[config.mk]
export PLATFORM = asap7
export DESIGN_NAME = multicycle_control_fsm
export DESIGN_NICKNAME = d
export VERILOG_FILES = /design/src/rtl/multicycle_control_fsm.sv
export SDC_FILE = /design/constraint.sdc
export NUM_CORES = 1
export LEC_CHECK = 0
export ABC_CLOCK_PERIOD_IN_PS = 270
export BUFFER_PORTS_ARGS = -buffer_cell BUFx2_ASAP7_75t_R
export CORE_UTILIZATION = 47
export CORNER = TC
export DETAILED_ROUTE_END_ITERATION = 12
export PLACE_DENSITY = 0.78
export SLEW_MARGIN = 0
export SYNTH_ARGS = -nofsm -noshare
export SYNTH_HDL_FRONTEND = slang
export SYNTH_SLANG_ARGS = --single-unit
[constraint.sdc]
# times in ps, capacitances in fF
create_clock -name clk -period 270 [get_ports clk]
set_input_delay 40.5 -clock clk [delete_from_list [all_inputs] [get_ports clk]]
set_output_delay 40.5 -clock clk [all_outputs]
set_load 2 [all_outputs]
[src/rtl/multicycle_control_fsm.sv]
// -----------------------------------------------------------------------------
// multicycle_control_fsm
//   Main control sequencer for the multicycle RV32I core. Each instruction is
//   stepped through fetch, decode, execute, memory and writeback states. The
//   block drives every datapath mux select and write enable, plus the 2-bit
//   ALUOp consumed by the ALU decoder. Instruction and data accesses share a
//   single mem_ready handshake.
//
//   Handshake: a memory access (FETCH, MEMREAD, MEMWRITE) is presented by the
//   current state and held unchanged until mem_ready=1 is seen in that same
//   cycle. The access completes on that rising edge. mem_ready is ignored in
//   every other state.
//
// Ports
//   clk        : core clock, all state changes on the rising edge
//   reset      : synchronous, active-high, forces state to FETCH
//   op         : opcode from the instruction register (stable from DECODE)
//   Zero       : ALU zero flag, sampled only in BEQ
//   mem_ready  : memory completes the current access this cycle
//   PCWrite    : PC register enable
//   AdrSrc     : memory address select, 0=PC, 1=ALUOut/Result
//   MemWrite   : data memory write strobe
//   IRWrite    : instruction register (and OldPC) enable
//   ResultSrc  : 00=ALUOut, 01=Data, 10=ALUResult
//   ALUSrcA    : 00=PC, 01=OldPC, 10=rs1
//   ALUSrcB    : 00=rs2, 01=ImmExt, 10=constant 4
//   ALUOp      : 00=add, 01=branch compare, 10=decode from funct fields
//   ImmSrc     : 00=I, 01=S, 10=B, 11=J
//   RegWrite   : register file write enable
//   instr_done : one-cycle pulse on the last cycle of each instruction
//   illegal_op : one-cycle pulse when DECODE sees an unsupported opcode
//   state_o    : current state (debug)
// -----------------------------------------------------------------------------
module multicycle_control_fsm #(
   parameter int STATE_W = 4
) (
   input  logic               clk,
   input  logic               reset,
   input  logic [6:0]         op,
   input  logic               Zero,
   input  logic               mem_ready,
   output logic               PCWrite,
   output logic               AdrSrc,
   output logic               MemWrite,
   output logic               IRWrite,
   output logic [1:0]         ResultSrc,
   output logic [1:0]         ALUSrcA,
   output logic [1:0]         ALUSrcB,
   output logic [1:0]         ALUOp,
   output logic [1:0]         ImmSrc,
   output logic               RegWrite,
   output logic               instr_done,
   output logic               illegal_op,
   output logic [STATE_W-1:0] state_o
);

   localparam logic [6:0] OP_LW   = 7'b0000011;
   localparam logic [6:0] OP_SW   = 7'b0100011;
   localparam logic [6:0] OP_R    = 7'b0110011;
   localparam logic [6:0] OP_I    = 7'b0010011;
   localparam logic [6:0] OP_BEQ  = 7'b1100011;
   localparam logic [6:0] OP_JAL  = 7'b1101111;

   typedef enum logic [STATE_W-1:0] {
      S_FETCH    = STATE_W'(0),
      S_DECODE   = STATE_W'(1),
      S_MEMADR   = STATE_W'(2),
      S_MEMREAD  = STATE_W'(3),
      S_MEMWB    = STATE_W'(4),
      S_MEMWRITE = STATE_W'(5),
      S_EXECUTER = STATE_W'(6),
      S_ALUWB    = STATE_W'(7),
      S_EXECUTEI = STATE_W'(8),
      S_JAL      = STATE_W'(9),
      S_BEQ      = STATE_W'(10)
   } state_t;

   state_t r_state;
   state_t w_next;
   logic   w_pcupdate;
   logic   w_branch;

   always_ff @(posedge clk) begin
      if (reset) r_state <= S_FETCH;
      else       r_state <= w_next;
   end

   assign state_o = r_state;

   // Immediate format depends only on the opcode, so it is valid in every state.
   always_comb begin
      case (op)
         OP_SW:   ImmSrc = 2'b01;
         OP_BEQ:  ImmSrc = 2'b10;
         OP_JAL:  ImmSrc = 2'b11;
         default: ImmSrc = 2'b00;
      endcase
   end

   always_comb begin
      w_next     = r_state;
      w_pcupdate = 1'b0;
      w_branch   = 1'b0;
      AdrSrc     = 1'b0;
      MemWrite   = 1'b0;
      IRWrite    = 1'b0;
      ResultSrc  = 2'b00;
      ALUSrcA    = 2'b00;
      ALUSrcB    = 2'b00;
      ALUOp      = 2'b00;
      RegWrite   = 1'b0;
      instr_done = 1'b0;
      illegal_op = 1'b0;

      case (r_state)
         S_FETCH: begin
            // PC+4 is computed on the ALU while the instruction is read.
            ALUSrcB    = 2'b10;
            ResultSrc  = 2'b10;
            IRWrite    = mem_ready;
            w_pcupdate = mem_ready;
            w_next     = mem_ready ? S_DECODE : S_FETCH;
         end
         S_DECODE: begin
            // OldPC + imm precomputes the branch/jump target.
            ALUSrcA = 2'b01;
            ALUSrcB = 2'b01;
            case (op)
               OP_LW, OP_SW: w_next = S_MEMADR;
               OP_R:         w_next = S_EXECUTER;
               OP_I:         w_next = S_EXECUTEI;
               OP_JAL:       w_next = S_JAL;
               OP_BEQ:       w_next = S_BEQ;
               default: begin
                  w_next     = S_FETCH;
                  illegal_op = 1'b1;
                  instr_done = 1'b1;
               end
            endcase
         end
         S_MEMADR: begin
            ALUSrcA = 2'b10;
            ALUSrcB = 2'b01;
            w_next  = (op == OP_LW) ? S_MEMREAD : S_MEMWRITE;
         end
         S_MEMREAD: begin
            AdrSrc = 1'b1;
            w_next = mem_ready ? S_MEMWB : S_MEMREAD;
         end
         S_MEMWB: begin
            ResultSrc  = 2'b01;
            RegWrite   = 1'b1;
            instr_done = 1'b1;
            w_next     = S_FETCH;
         end
         S_MEMWRITE: begin
            AdrSrc     = 1'b1;
            MemWrite   = 1'b1;
            instr_done = mem_ready;
            w_next     = mem_ready ? S_FETCH : S_MEMWRITE;
         end
         S_EXECUTER: begin
            ALUSrcA = 2'b10;
            ALUOp   = 2'b10;
            w_next  = S_ALUWB;
         end
         S_ALUWB: begin
            RegWrite   = 1'b1;
            instr_done = 1'b1;
            w_next     = S_FETCH;
         end
         S_EXECUTEI: begin
            ALUSrcA = 2'b10;
            ALUSrcB = 2'b01;
            ALUOp   = 2'b10;
            w_next  = S_ALUWB;
         end
         S_JAL: begin
            // Target from DECODE goes to the PC; ALU forms OldPC+4 for rd.
            ALUSrcA    = 2'b01;
            ALUSrcB    = 2'b10;
            w_pcupdate = 1'b1;
            w_next     = S_ALUWB;
         end
         S_BEQ: begin
            ALUSrcA    = 2'b10;
            ALUOp      = 2'b01;
            w_branch   = 1'b1;
            instr_done = 1'b1;
            w_next     = S_FETCH;
         end
         default: w_next = S_FETCH;
      endcase

      PCWrite = w_pcupdate | (w_branch & Zero);

      // During reset nothing may be written; selects already show the fetch
      // path so the datapath is quiet when the first fetch starts.
      if (reset) begin
         PCWrite    = 1'b0;
         IRWrite    = 1'b0;
         MemWrite   = 1'b0;
         RegWrite   = 1'b0;
         instr_done = 1'b0;
         illegal_op = 1'b0;
         AdrSrc     = 1'b0;
         ALUSrcA    = 2'b00;
         ALUSrcB    = 2'b10;
         ALUOp      = 2'b00;
         ResultSrc  = 2'b10;
      end
   end

endmodule

Yosys cells after proc, flatten, opt, wreduce, memory -nomap -nowiden
Index checks and enable logic that the tools add are counted.
{"block": "classes", "n_mux": 31, "mul": 0, "n_reduce_logical": 12, "n_lt_le_gt_ge": 0, "add_sub_neg": 0, "n_eq_ne": 16, "n_shift": 0, "bitwise_logic": 2, "div_mod_pow": 0}
{"op": "$pmux 4 s6", "n": 1}
{"op": "$pmux 4 s5", "n": 1}
{"op": "$eq 4x3->1 const B", "n": 4}
{"op": "$pmux 2 s2", "n": 4}
{"op": "$mux 1", "n": 15}
{"op": "$eq 7x6->1 const B", "n": 2}
{"op": "$eq 7x7->1 const B", "n": 2}
{"op": "$eq 4x4->1 const B", "n": 3}
{"op": "$reduce_or 2->1", "n": 6}
{"op": "$mux 3", "n": 3}
{"op": "$reduce_or 3->1", "n": 3}
{"op": "$eq 4x2->1 const B", "n": 2}
{"op": "$mux 2", "n": 4}
{"op": "$eq 7x2->1 const B", "n": 1}
{"op": "$eq 7x5->1 const B", "n": 1}
{"op": "$pmux 2 s3", "n": 1}
{"op": "$reduce_or 6->1", "n": 1}
{"op": "$eq 4x1->1 const B", "n": 1}
{"op": "$logic_not 4->1", "n": 1}
{"op": "$reduce_or 4->1", "n": 1}
{"op": "$pmux 1 s3", "n": 1}
{"op": "$pmux 1 s2", "n": 1}
{"op": "$and 1x1->1", "n": 1}
{"op": "$or 1x1->1", "n": 1}
{"block": "word_totals", "output_inout_bits": 21, "word_cells": 62, "n_memories": 0, "in_bits": 11, "register_bits": 4, "latch_bits": 0, "mem_bits_rw": 0, "mem_bits_ro": 0}

Logic depth before layout (Yosys ltp)
Gate-level depths: netlist of run 1.
{"block": "depth", "ltp_word": 5, "mapped_depth": 6, "ltp_nobuf": 5}

Least setup slack after synthesis of run 1
No wires, ideal clock.
{"block": "synth_timing", "kind": "reg2reg", "startpoint": "reg r_state[1], in the netlist state_o[1]", "endpoint": "reg r_state[1], in the netlist state_o[1]", "arrival_time_ps": 217.6, "t_required_ps": 249.6, "setup_time_ps": 20.4, "synth_period_minus_slack_ps": 238.0, "slack_ps": 32.0, "path_buffers": 0, "path_stages_with_launch": 6, "cell_sequence": "DFFHQNx1 INVx2 OR3x2 OA211x2 OA211x2 NOR2x2"}
{"block": "synth_between", "elab_chain_cells": 3, "word_cells_on_any_way": 10, "cone_classes": "7 x eq/ne; 1 x mux; 2 x reduce/logical"}
{"item": "start: declaration", "line": "78", "source": "state_t r_state;"}
{"item": "start signal: assignment", "line": "85", "source": "else r_state <= w_next;"}
{"item": "$eq 4x4->1 or $eq 4x3->1 (tied branches)", "line": "115", "source": "case (r_state)"}
{"item": "$reduce_or 3->1 (no source line)"}
{"item": "$pmux 4 s6 (*)", "line": "115"}
Mark *: on every way between the ends. The rest lies on a longest branch, timed or not.
A chain may end at the register's enable or synchronous reset.

Worst setup path in the final report of run 1
{"block": "layout_timing", "startpoint": "reg r_state[1], in the netlist state_o[1]", "endpoint": "out ALUOp[1]"}
{"block": "layout_between", "elab_chain_cells": 4, "word_cells_on_any_way": 6, "cone_classes": "3 x eq/ne; 2 x mux; 1 x reduce/logical"}
{"item": "$eq 4x4->1 or $eq 4x3->1 (tied branches)", "line": "115"}
{"item": "$reduce_or 2->1 (no source line)"}
{"item": "$pmux 2 s2 (*)", "line": "115"}
{"item": "$mux 2 (*)", "line": "199", "source": "if (reset) begin"}
{"item": "end: declaration", "line": "49", "source": "output logic [1:0] ALUOp,"}
Marks and branches as above.

==> flow_summary.ini, run 1 <==
[finish]
area_growth_pct = 55.2
antenna_cells = 0
multi_input_area_um2 = 7.57
layout.cells.non_filler = 179
largest_register_ffs = 4
fillers = 105
drive_gt1_frac = 0.605
final-seq-area_um2 = 1.17
layout.nets = 160

[floorplan]
dieHeight_um = 6.57
dieWidth_um = 6.57
core_um2 = 19.6
std_cell_rows = 16
fp.dieArea_um2 = 43.2
boundaryPins = 32
start_util = 0.501

[cts]
clockBufferDepth = 2
cts-root-buf = BUFx2
tritoncts = done
cts_hold_buf = 0
clock_latency_ps = 35
numClockSinks = 4
htreeDepth = 1
clkTransAtPathRegs_ps = 11
cts_buffers = 3

[power]
power_density_mw_per_mm2 = 4160
p_leak_nw = 19.2
peakVddDrop_uv = 1290

[global_route]
grt_max_degree = 11
grt_use_total = 0.0767
grt-ovfl-total = 0
grt_pass1_wl_um = 419
first_global_vias = 1026

[synthesis]
syn_area_um2 = 9.83
synthFlopType = DFFHQNx1
syn_inst = 94
yosysTopAreaCellShare = 0.119
synth_common_cells = 10 x AND3x1, 9 x AO21x1, 8 x AND2x2, 8 x INVx1, 7 x OR3x1
ys_seq_area_frac = 0.119
synth_top_area_cell = DFFHQNx1
synth_xor_area_frac = 0.0163
synth.distinct_cells = 31
synth_area_leaders = DFFHQNx1 12%, AND3x1 8.9%, AO21x1 8.0%
async_flop_share = 0
synthSimpleGateAreaFrac = 0.461
yosysWarnings = 1
synth_compound_area_frac = 0.261
synth-adder-area-share = 0.0134
ys_seq_elements = 4
synth.most_common_cell = AND3x1
synth_area_per_cell_um2 = 0.105
syn_nets = 105
synth_comb_area_leader = simple AND/OR/NAND/NOR gates

[detailed_routing]
wl_m3_um = 137
wire_per_inst_um = 1.57
wl_m2_um = 92
drtIter0Drc = 24
vias_per_cell = 6.37
m4_wirelength_um = 35
first_pass_iters = 2
remaining_drc_errors = 0
ant_nets = 0
routed_wl_um = 281
vias = 1140

[sta]
post-route-period-util = 1.04
relSlewSlack = 0.781
worst_pin_slew_ps = 70.0
final_max_slew_viol_count = 0
worst_slack_ps = -9.56
hold_slack_ps = 41.4
fin_crit_ps = 280
fmax_mhz = 3580
finalHoldViolCount = 0
fin_setup_tns_ps = -27.4
fin_skew_ps = 2.12
setup_viol = 5
rsz0062_at_grt = true

[place]
place_inst = 159
gp_congestion = 0.492
port_buffers = 31
dp_hpwl_um = 190

[flow_run]
drv_cap = 0

[outcome]
violations = negative setup slack
status = finished, violations left

[setup_path]
crit_path_start_kind = flop
crit_path_end_kind = output pin
critPathRequiredTime_ps = 230
setup.worst_path.class = flop to output pin
cp_data_arrival_time_ps = 239
crit_fanout = 4

[min_path]
hold_class = input port to flop
-- stage by stage --
stage	setup WS [ps]	utilization	total power, W	area [um^2]
detailed placement	17.3	0.665	0.0000412	13.0
CTS	-7.55	0.742	0.0000616	14.5
global placement	19.6	0.665	0.0000410	13.0
global route	-15.2	0.778	0.0000652	15.3
floorplan	32.0	-	0.0000333	9.83
finish	-9.56	0.778	0.0000634	15.3
-- where the power goes --
group,switching [W],total [W],internal (W)
logic,0.0000132,0.0000263,0.0000131
registers,0.000000401,0.0000185,0.0000181
clock network,0.00000738,0.0000185,0.0000112
-- logic make-up after synthesis --
kind of cell | Yosys count
adders and majority gates | 1
and+or+nand+nor | 47
buffers and inverters | 16
DFF | 4
AOI/OAI and AO/OA | 25
xor gates and xnor gates | 1
-- layout by cell type, fill, tap and decap left out --
master / netlist / layout
INVx2: 2 / 2
AO21x1: 9 / 9
AND4x1: 5 / 5
MAJx2: 1 / 1
OA21x2: 6 / 6
INVx1: 8 / 8
AOI21x1: 2 / 2
AND3x1: 10 / 10
INVx8: 1 / 1
AND2x4: 0 / 2
DFFHQNx1: 4 / 4
OR2x2: 1 / 1
OA211x2: 4 / 4
NAND2x1: 4 / 3
AND4x2: 1 / 1
NAND2x2: 1 / 2
OR4x1: 3 / 3
BUFx2: 1 / 27
BUFx6f: 1 / 5
AND2x2: 8 / 6
BUFx3: 2 / 26
NOR2x1: 1 / 1
OR3x2: 2 / 2
XOR2x2: 1 / 1
AO32x1: 1 / 1
NOR2x2: 1 / 1
OR4x2: 1 / 1
OR3x1: 7 / 7
NOR3x1: 1 / 1
OAI21x1: 3 / 3
OR5x1: 1 / 1
-- worst max-delay path, stage by stage (launching register included) --
cell,delay [ps]
DFFHQNx1,65
INVx2,22
BUFx6f,23
OR3x2,37
OAI21x1,10
AND3x1,26
BUFx3,20
-- final cells by class --
cell class,count,share of cell area
timing repair buffer,55,0.312
multi-input combinational,74,0.496
tap,32,0.0612
inverter,11,0.0402
sequential,4,0.0765
clock buffer,3,0.0143
-- worst paths after layout --
check,from,endpoint,slack [ps],cells after the start
worst min-delay path,reset,state_o[3]$_SDFF_PP0_,41,3
worst min register to register,state_o[3]$_SDFF_PP0_,state_o[0]$_SDFF_PP0_,112,5
worst max register to register,state_o[1]$_SDFF_PP0_,state_o[1]$_SDFF_PP0_,4,7
worst max-delay path,state_o[1]$_SDFF_PP0_,ALUOp[1],-10,6
-- repair_timing --
| item | in CTS | in global routing |
|---|---|---|
| gates resized for setup | 11 | 4 |
| setup buffers | 9 | 7 |
| pin swaps | 7 | 5 |
| setup endpoints to repair | 6 | 8 |
| hold endpoints to repair | 0 | 0 |
| gates cloned | 1 | 0 |
-- routing by layer --
| layer | global-route usage | share of wire |
|---|---|---|
| M6 | 0 | 0 |
| M5 | 0.0365 | 0.057 |
| M2 | 0.139 | 0.33 |
| M7 | 0 | 0 |
| M3 | 0.165 | 0.49 |
| M4 | 0.0327 | 0.12 |
No activity file was read; power rests on OpenSTA's default activity.
==> inputs of run 2 (changes only) <==
--- a/config.mk
+++ b/config.mk
@@ -10,7 +10,7 @@
 export CORE_UTILIZATION = 47
 export CORNER = TC
 export DETAILED_ROUTE_END_ITERATION = 12
-export PLACE_DENSITY = 0.78
+export PLACE_DENSITY = 0.76
 export SLEW_MARGIN = 0
 export SYNTH_ARGS = -nofsm -noshare
 export SYNTH_HDL_FRONTEND = slang
==> run 2 against run 1 <==
The flow still finishes with violations (negative setup slack). First-iteration DRC count shrank 79%. Critical path type unchanged. Sequential share of layout area grew 0.16 points. Combinational power grew 2%. Worst hold slack improved by 1.0 ps. Register-to-register slack worse by 2 ps. Clock skew shrank 1.1 ps.
==> flow_summary.ini, run 2 (same netlist as run 1, synthesis figures left out) <==
[sta]
fin_setup_tns_ps = -30.2
post-route-period-util = 1.04
fmax_mhz = 3570
finalHoldViolCount = 0
rsz0062_at_grt = true
final_max_slew_viol_count = 0
fin_crit_ps = 280
relSlewSlack = 0.784
worst_pin_slew_ps = 69.1
setup_viol = 4
worst_slack_ps = -10.2
fin_skew_ps = 1.06

[cts]
clock_latency_ps = 35
htreeDepth = 1
clockBufferDepth = 2
tritoncts = done
clkTransAtPathRegs_ps = 10
cts_buffers = 3
numClockSinks = 4
cts-root-buf = BUFx2
cts_hold_buf = 0

[finish]
antenna_cells = 0
multi_input_area_um2 = 7.51
drive_gt1_frac = 0.587
layout_common_cells = 27 x BUFx2, 20 x BUFx3, 10 x AND3x1, 9 x AO21x1, 8 x INVx1
area_growth_pct = 51.9
layout.nets = 156
final_common_cell = BUFx2
largest_register_ffs = 4
post-route-util = 0.762
fillers = 107
final-seq-area_um2 = 1.17

[detailed_routing]
vias = 1089
first_pass_iters = 2
drtIter0Drc = 5
ant_nets = 0
remaining_drc_errors = 0
vias_per_cell = 6.22
wire_per_inst_um = 1.57
routed_wl_um = 274

[outcome]
status = finished, violations left
violations = negative setup slack

[setup_path]
setup.worst_path.class = flop to output pin
crit_fanout = 5
r2r-end = state_o[1]$_SDFF_PP0_
worstSetupStartpoint = state_o[1]$_SDFF_PP0_
critPathRequiredTime_ps = 230
crit_path_end_kind = output pin
cp_data_arrival_time_ps = 240
crit_path_start_kind = flop
rrSetupSlack_ps = 3
rr_worst_depth = 7
crit_end = ALUOp[1]
regToRegStartpoint = state_o[1]$_SDFF_PP0_

[floorplan]
fp.dieArea_um2 = 43.2
core_um2 = 19.6
std_cell_rows = 16
dieHeight_um = 6.57
start_util = 0.501
boundaryPins = 32
dieWidth_um = 6.57

[global_route]
grt_pass1_wl_um = 426
first_global_vias = 1026
grt_use_total = 0.0773
grt-ovfl-total = 0
grt_max_degree = 12

[power]
p_total_w = 0.0000637
p_leak_nw = 18.4
peakVddDrop_uv = 1510
power_density_mw_per_mm2 = 4270

[place]
gp_congestion = 0.484
port_buffers = 31
dp_hpwl_um = 191

[flow_run]
drv_cap = 0

[min_path]
hold_class = input port to flop
[run 2: cell types whose count changed in the layout (fill, tap and decap cells not counted)]
| cell | previous run | this run |
|---|---|---|
| NAND2x2 | 2 | 1 |
| BUFx6f | 5 | 6 |
| NAND2x1 | 3 | 4 |
| BUFx3 | 26 | 20 |
| BUFx4f | 0 | 1 |
[run 2: layout make-up]
| type | count | share of cell area |
|---|---|---|
| Timing Repair Buffer | 51 | 0.301 |
| Sequential cell | 4 | 0.0781 |
| Tap cell | 32 | 0.0625 |
| Inverter | 11 | 0.0410 |
| Multi-Input combinational cell | 74 | 0.503 |
| Clock buffer | 3 | 0.0146 |
[run 2: layer usage]
metal / track usage / up-vias / wire length, um
M5: 0.0325 / 0 / 13
M4: 0.0366 / 19 / 34
M1: - / 439 / -
M3: 0.153 / 79 / 129
M2: 0.156 / 552 / 95
M7: 0 / - / 0
M6: 0 / 0 / 0
[run 2: timing repair]
action,in CTS,in global routing
setup endpoints to repair,4,8
setup buffers,10,4
pin swaps,4,4
resized for setup,7,6
[run 2: worst min-delay path by stage]
stage / to / slack (ps) / cells after the start / startpoint
3_5_place_dp: state_o[3]$_SDFF_PP0_ / 80 / 3 / reset
2_1_floorplan: state_o[3]$_SDFF_PP0_ / 64 / 2 / op[4]
5_1_grt: state_o[3]$_SDFF_PP0_ / 44 / 3 / reset
6_report: state_o[3]$_SDFF_PP0_ / 42 / 3 / reset
3_3_place_gp: state_o[3]$_SDFF_PP0_ / 79 / 3 / reset
4_1_cts: state_o[3]$_SDFF_PP0_ / 43 / 3 / reset
[run 2: worst max-delay path: stages, from the launching register on]
cell and delay, ps:
DFFHQNx1 64, INVx2 22, BUFx6f 23, OR3x2 37
OAI21x1 9, AND3x1 28, BUFx3 21
[run 2: report_power, final]
part / switching (W) / total, W / internal, W
Clock: 0.00000710 / 0.0000183 / 0.0000112
Combinational: 0.0000131 / 0.0000267 / 0.0000136
Sequential: 0.000000568 / 0.0000187 / 0.0000181
[run 2: through the flow]
| stage | area, um^2 | hold WS, ps | worst slack, ps | std cells |
|---|---|---|---|---|
| 2_1_floorplan | 9.83 | 64.2 | 32.0 | 94 |
| 3_3_place_gp | 13.0 | 79.4 | 19.7 | 158 |
| 3_5_place_dp | 13.0 | 80.3 | 17.5 | 158 |
| 4_1_cts | 14.4 | 42.6 | -7.41 | 171 |
| 5_1_grt | 14.9 | 44.0 | -15.4 | 175 |
| 6_report | 14.9 | 42.4 | -10.2 | 175 |
==> inputs of run 3 (changes only) <==
--- a/config.mk
+++ b/config.mk
@@ -5,13 +5,15 @@
 export SDC_FILE = /design/constraint.sdc
 export NUM_CORES = 1
 export LEC_CHECK = 0
+export ABC_AREA = 1
 export ABC_CLOCK_PERIOD_IN_PS = 270
 export BUFFER_PORTS_ARGS = -buffer_cell BUFx2_ASAP7_75t_R
 export CORE_UTILIZATION = 47
 export CORNER = TC
 export DETAILED_ROUTE_END_ITERATION = 12
-export PLACE_DENSITY = 0.76
+export PLACE_DENSITY = 0.74
 export SLEW_MARGIN = 0
 export SYNTH_ARGS = -nofsm -noshare
 export SYNTH_HDL_FRONTEND = slang
 export SYNTH_SLANG_ARGS = --single-unit
+export TNS_END_PERCENT = 30
==> run 3 against run 2 <==
The run still ends with negative setup slack unresolved. Cell count rose by 14%. Via count fell by 1.8%. Register-to-register slack improved by 28 ps. Worst hold slack improved by 16 ps. Sequential share of layout area fell by 0.74 points. Clock skew rose by 0.99 ps. Count of clock-buffer cells in the layout did not move. First-iteration DRC count rose to 2.8 times the previous value. Fmax rose by 1.1%. Combinational power rose by 6%. Setup slack improved by 3.0 ps. Wire length fell by 3.3%. Largest cell class unchanged.
==> flow_summary.ini, run 3 <==
[setup_path]
r2r-end = state_o[1]$_SDFF_PP0_
cp.depth = 7
worst-path-buf-inv = 3
worstSetupStartpoint = state_o[3]$_SDFF_PP0_
crit_family = flip-flops
slowest_stage = DFFHQNx2
crit_fanout = 5
critical_path.max_stage_delay_ps = 71
setup.worst_path.class = flop to output pin
critPathRequiredTime_ps = 230
rrSetupSlack_ps = 31
cp_data_arrival_time_ps = 237
path_common_cell = BUFx3
crit_path_start_kind = flop
cp_cell_sequence = BUFx3, INVx3, NOR2x2, AOI22x1, NOR2x1, AO21x1, BUFx3
crit_path_end_kind = output pin
crit_end = ALUSrcA[1]
rr_worst_depth = 7
regToRegStartpoint = state_o[1]$_SDFF_PP0_

[synthesis]
synth-adder-area-share = 0
synthFlopType = DFFHQNx1
async_flop_share = 0
synth_area_per_cell_um2 = 0.106
yosysWarnings = 1
yosysTopAreaCellShare = 0.143
synth_top_area_cell = NAND2x1
syn_nets = 121
synth_compound_area_frac = 0.233
synth_xor_area_frac = 0
synthSimpleGateAreaFrac = 0.571
ys_seq_area_frac = 0.100
synth_comb_area_leader = simple AND/OR/NAND/NOR gates
synth.most_common_cell = NAND2x1
syn_area_um2 = 11.6
ys_seq_elements = 4
syn_inst = 110
synth_common_cells = 19 x NAND2x1, 17 x NOR2x1, 11 x INVx1
synth_area_leaders = NAND2x1 14%, NOR2x1 13%, DFFHQNx1 10%
synth.distinct_cells = 24

[finish]
area_growth_pct = 48.7
largest_register_ffs = 4
final-seq-area_um2 = 1.22
antenna_cells = 0
final_common_cell = BUFx2
layout_common_cells = 30 x BUFx2, 22 x BUFx3, 17 x NAND2x1, 17 x NOR2x1, 10 x INVx1
layout.nets = 176
multi_input_area_um2 = 9.59
fillers = 138
drive_gt1_frac = 0.503

[cts]
cts_buffers = 3
clockBufferDepth = 2
tritoncts = done
clock_latency_ps = 35
clkTransAtPathRegs_ps = 11
cts-root-buf = BUFx2
numClockSinks = 4
htreeDepth = 1
cts_hold_buf = 0

[place]
preCtsSetupSlack_ps = 8.17
port_buffers = 31
dp_hpwl_um = 210
gp_congestion = 0.487

[sta]
setup_viol = 5
relSlewSlack = 0.802
post-route-period-util = 1.03
worst_slack_ps = -7.19
fmax_mhz = 3610
hold_slack_ps = 58.3
worst_pin_slew_ps = 63.4
rsz0062_at_grt = true
finalHoldViolCount = 0
fin_crit_ps = 277
final_max_slew_viol_count = 0
fin_skew_ps = 2.05

[detailed_routing]
wire_per_inst_um = 1.33
routed_wl_um = 265
m4_wirelength_um = 21
wl_m2_um = 94
remaining_drc_errors = 0
vias = 1069
drtIter0Drc = 14
wl_m3_um = 138
vias_per_cell = 5.37
ant_nets = 0
first_pass_iters = 3

[power]
peakVddDrop_uv = 1670
p_leak_nw = 19.2
power_density_mw_per_mm2 = 3780

[floorplan]
std_cell_rows = 18
fp.dieArea_um2 = 48.7
dieWidth_um = 6.98
dieHeight_um = 6.98
core_um2 = 23.9
start_util = 0.487
boundaryPins = 32

[outcome]
violations = negative setup slack
status = finished, violations left

[global_route]
grt_pass1_wl_um = 461
grt_use_total = 0.0736
first_global_vias = 1087
grt-ovfl-total = 0
grt_max_degree = 8

[flow_run]
drv_cap = 0

[min_path]
hold_class = input port to flop
-- run 3: layout make-up --
| cell class | count | area share |
|---|---|---|
| Multi-Input combinational cell | 88 | 0.554 |
| Tap cell | 36 | 0.0607 |
| Timing Repair Buffer | 52 | 0.250 |
| Inverter | 16 | 0.0514 |
| Sequential cell | 4 | 0.0708 |
| Clock buffer | 3 | 0.0126 |
-- run 3: worst min path at each step --
stage | start | end | cells past startpoint
floorplan | op[4] | state_o[3]$_SDFF_PP0_ | 3
finish | mem_ready | state_o[2]$_SDFF_PP0_ | 5
global route | mem_ready | state_o[2]$_SDFF_PP0_ | 5
global placement | mem_ready | state_o[2]$_SDFF_PP0_ | 5
detailed placement | mem_ready | state_o[2]$_SDFF_PP0_ | 5
CTS | mem_ready | state_o[2]$_SDFF_PP0_ | 5
-- run 3: what timing repair did --
action	4_1_cts	5_1_grt
setup buffers	18	0
resized for setup	11	1
pin swaps	8	2
setup endpoints to repair	8	9
-- run 3: worst register-to-register path: stages (launching register included) --
cell and delay [ps]:
DFFHQNx2 77, BUFx6f 28, NOR2x2 19, BUFx3 26
NAND2x1 15, NAND3x2 20, OAI21x1 22, AOI21x1 20
-- run 3: layer usage --
| metal | share of wire | vias up | GRT usage |
|---|---|---|---|
| M1 | - | 459 | - |
| M2 | 0.35 | 547 | 0.140 |
| M3 | 0.52 | 49 | 0.159 |
| M4 | 0.079 | 14 | 0.0255 |
| M5 | 0.042 | 0 | 0.0313 |
| M6 | 0 | 0 | 0 |
| M7 | 0 | - | 0 |
-- run 3: power breakdown --
group          internal (W)  switching [W]   total, W
combinational     0.0000119      0.0000162  0.0000282
clock             0.0000112     0.00000718  0.0000183
sequential        0.0000183    0.000000664  0.0000190
-- run 3: metrics by stage --
step	util	power [W]	instances	setup TNS, ps	cell area (um^2)
detailed placement	0.627	0.0000443	178	0	15.0
floorplan	-	0.0000361	110	0	11.6
global route	0.725	0.0000680	199	-75.5	17.3
global placement	0.627	0.0000441	178	0	15.0
finish	0.725	0.0000655	199	-26.1	17.3
CTS	0.724	0.0000655	199	-19.3	17.3
-- run 3: cells by family (layout without fill, tap and decap cells) --
group / Yosys count / count (layout)
flops: 4 / 4
compound gates: 24 / 24
buf+inv: 18 / 71
simple gates: 64 / 64
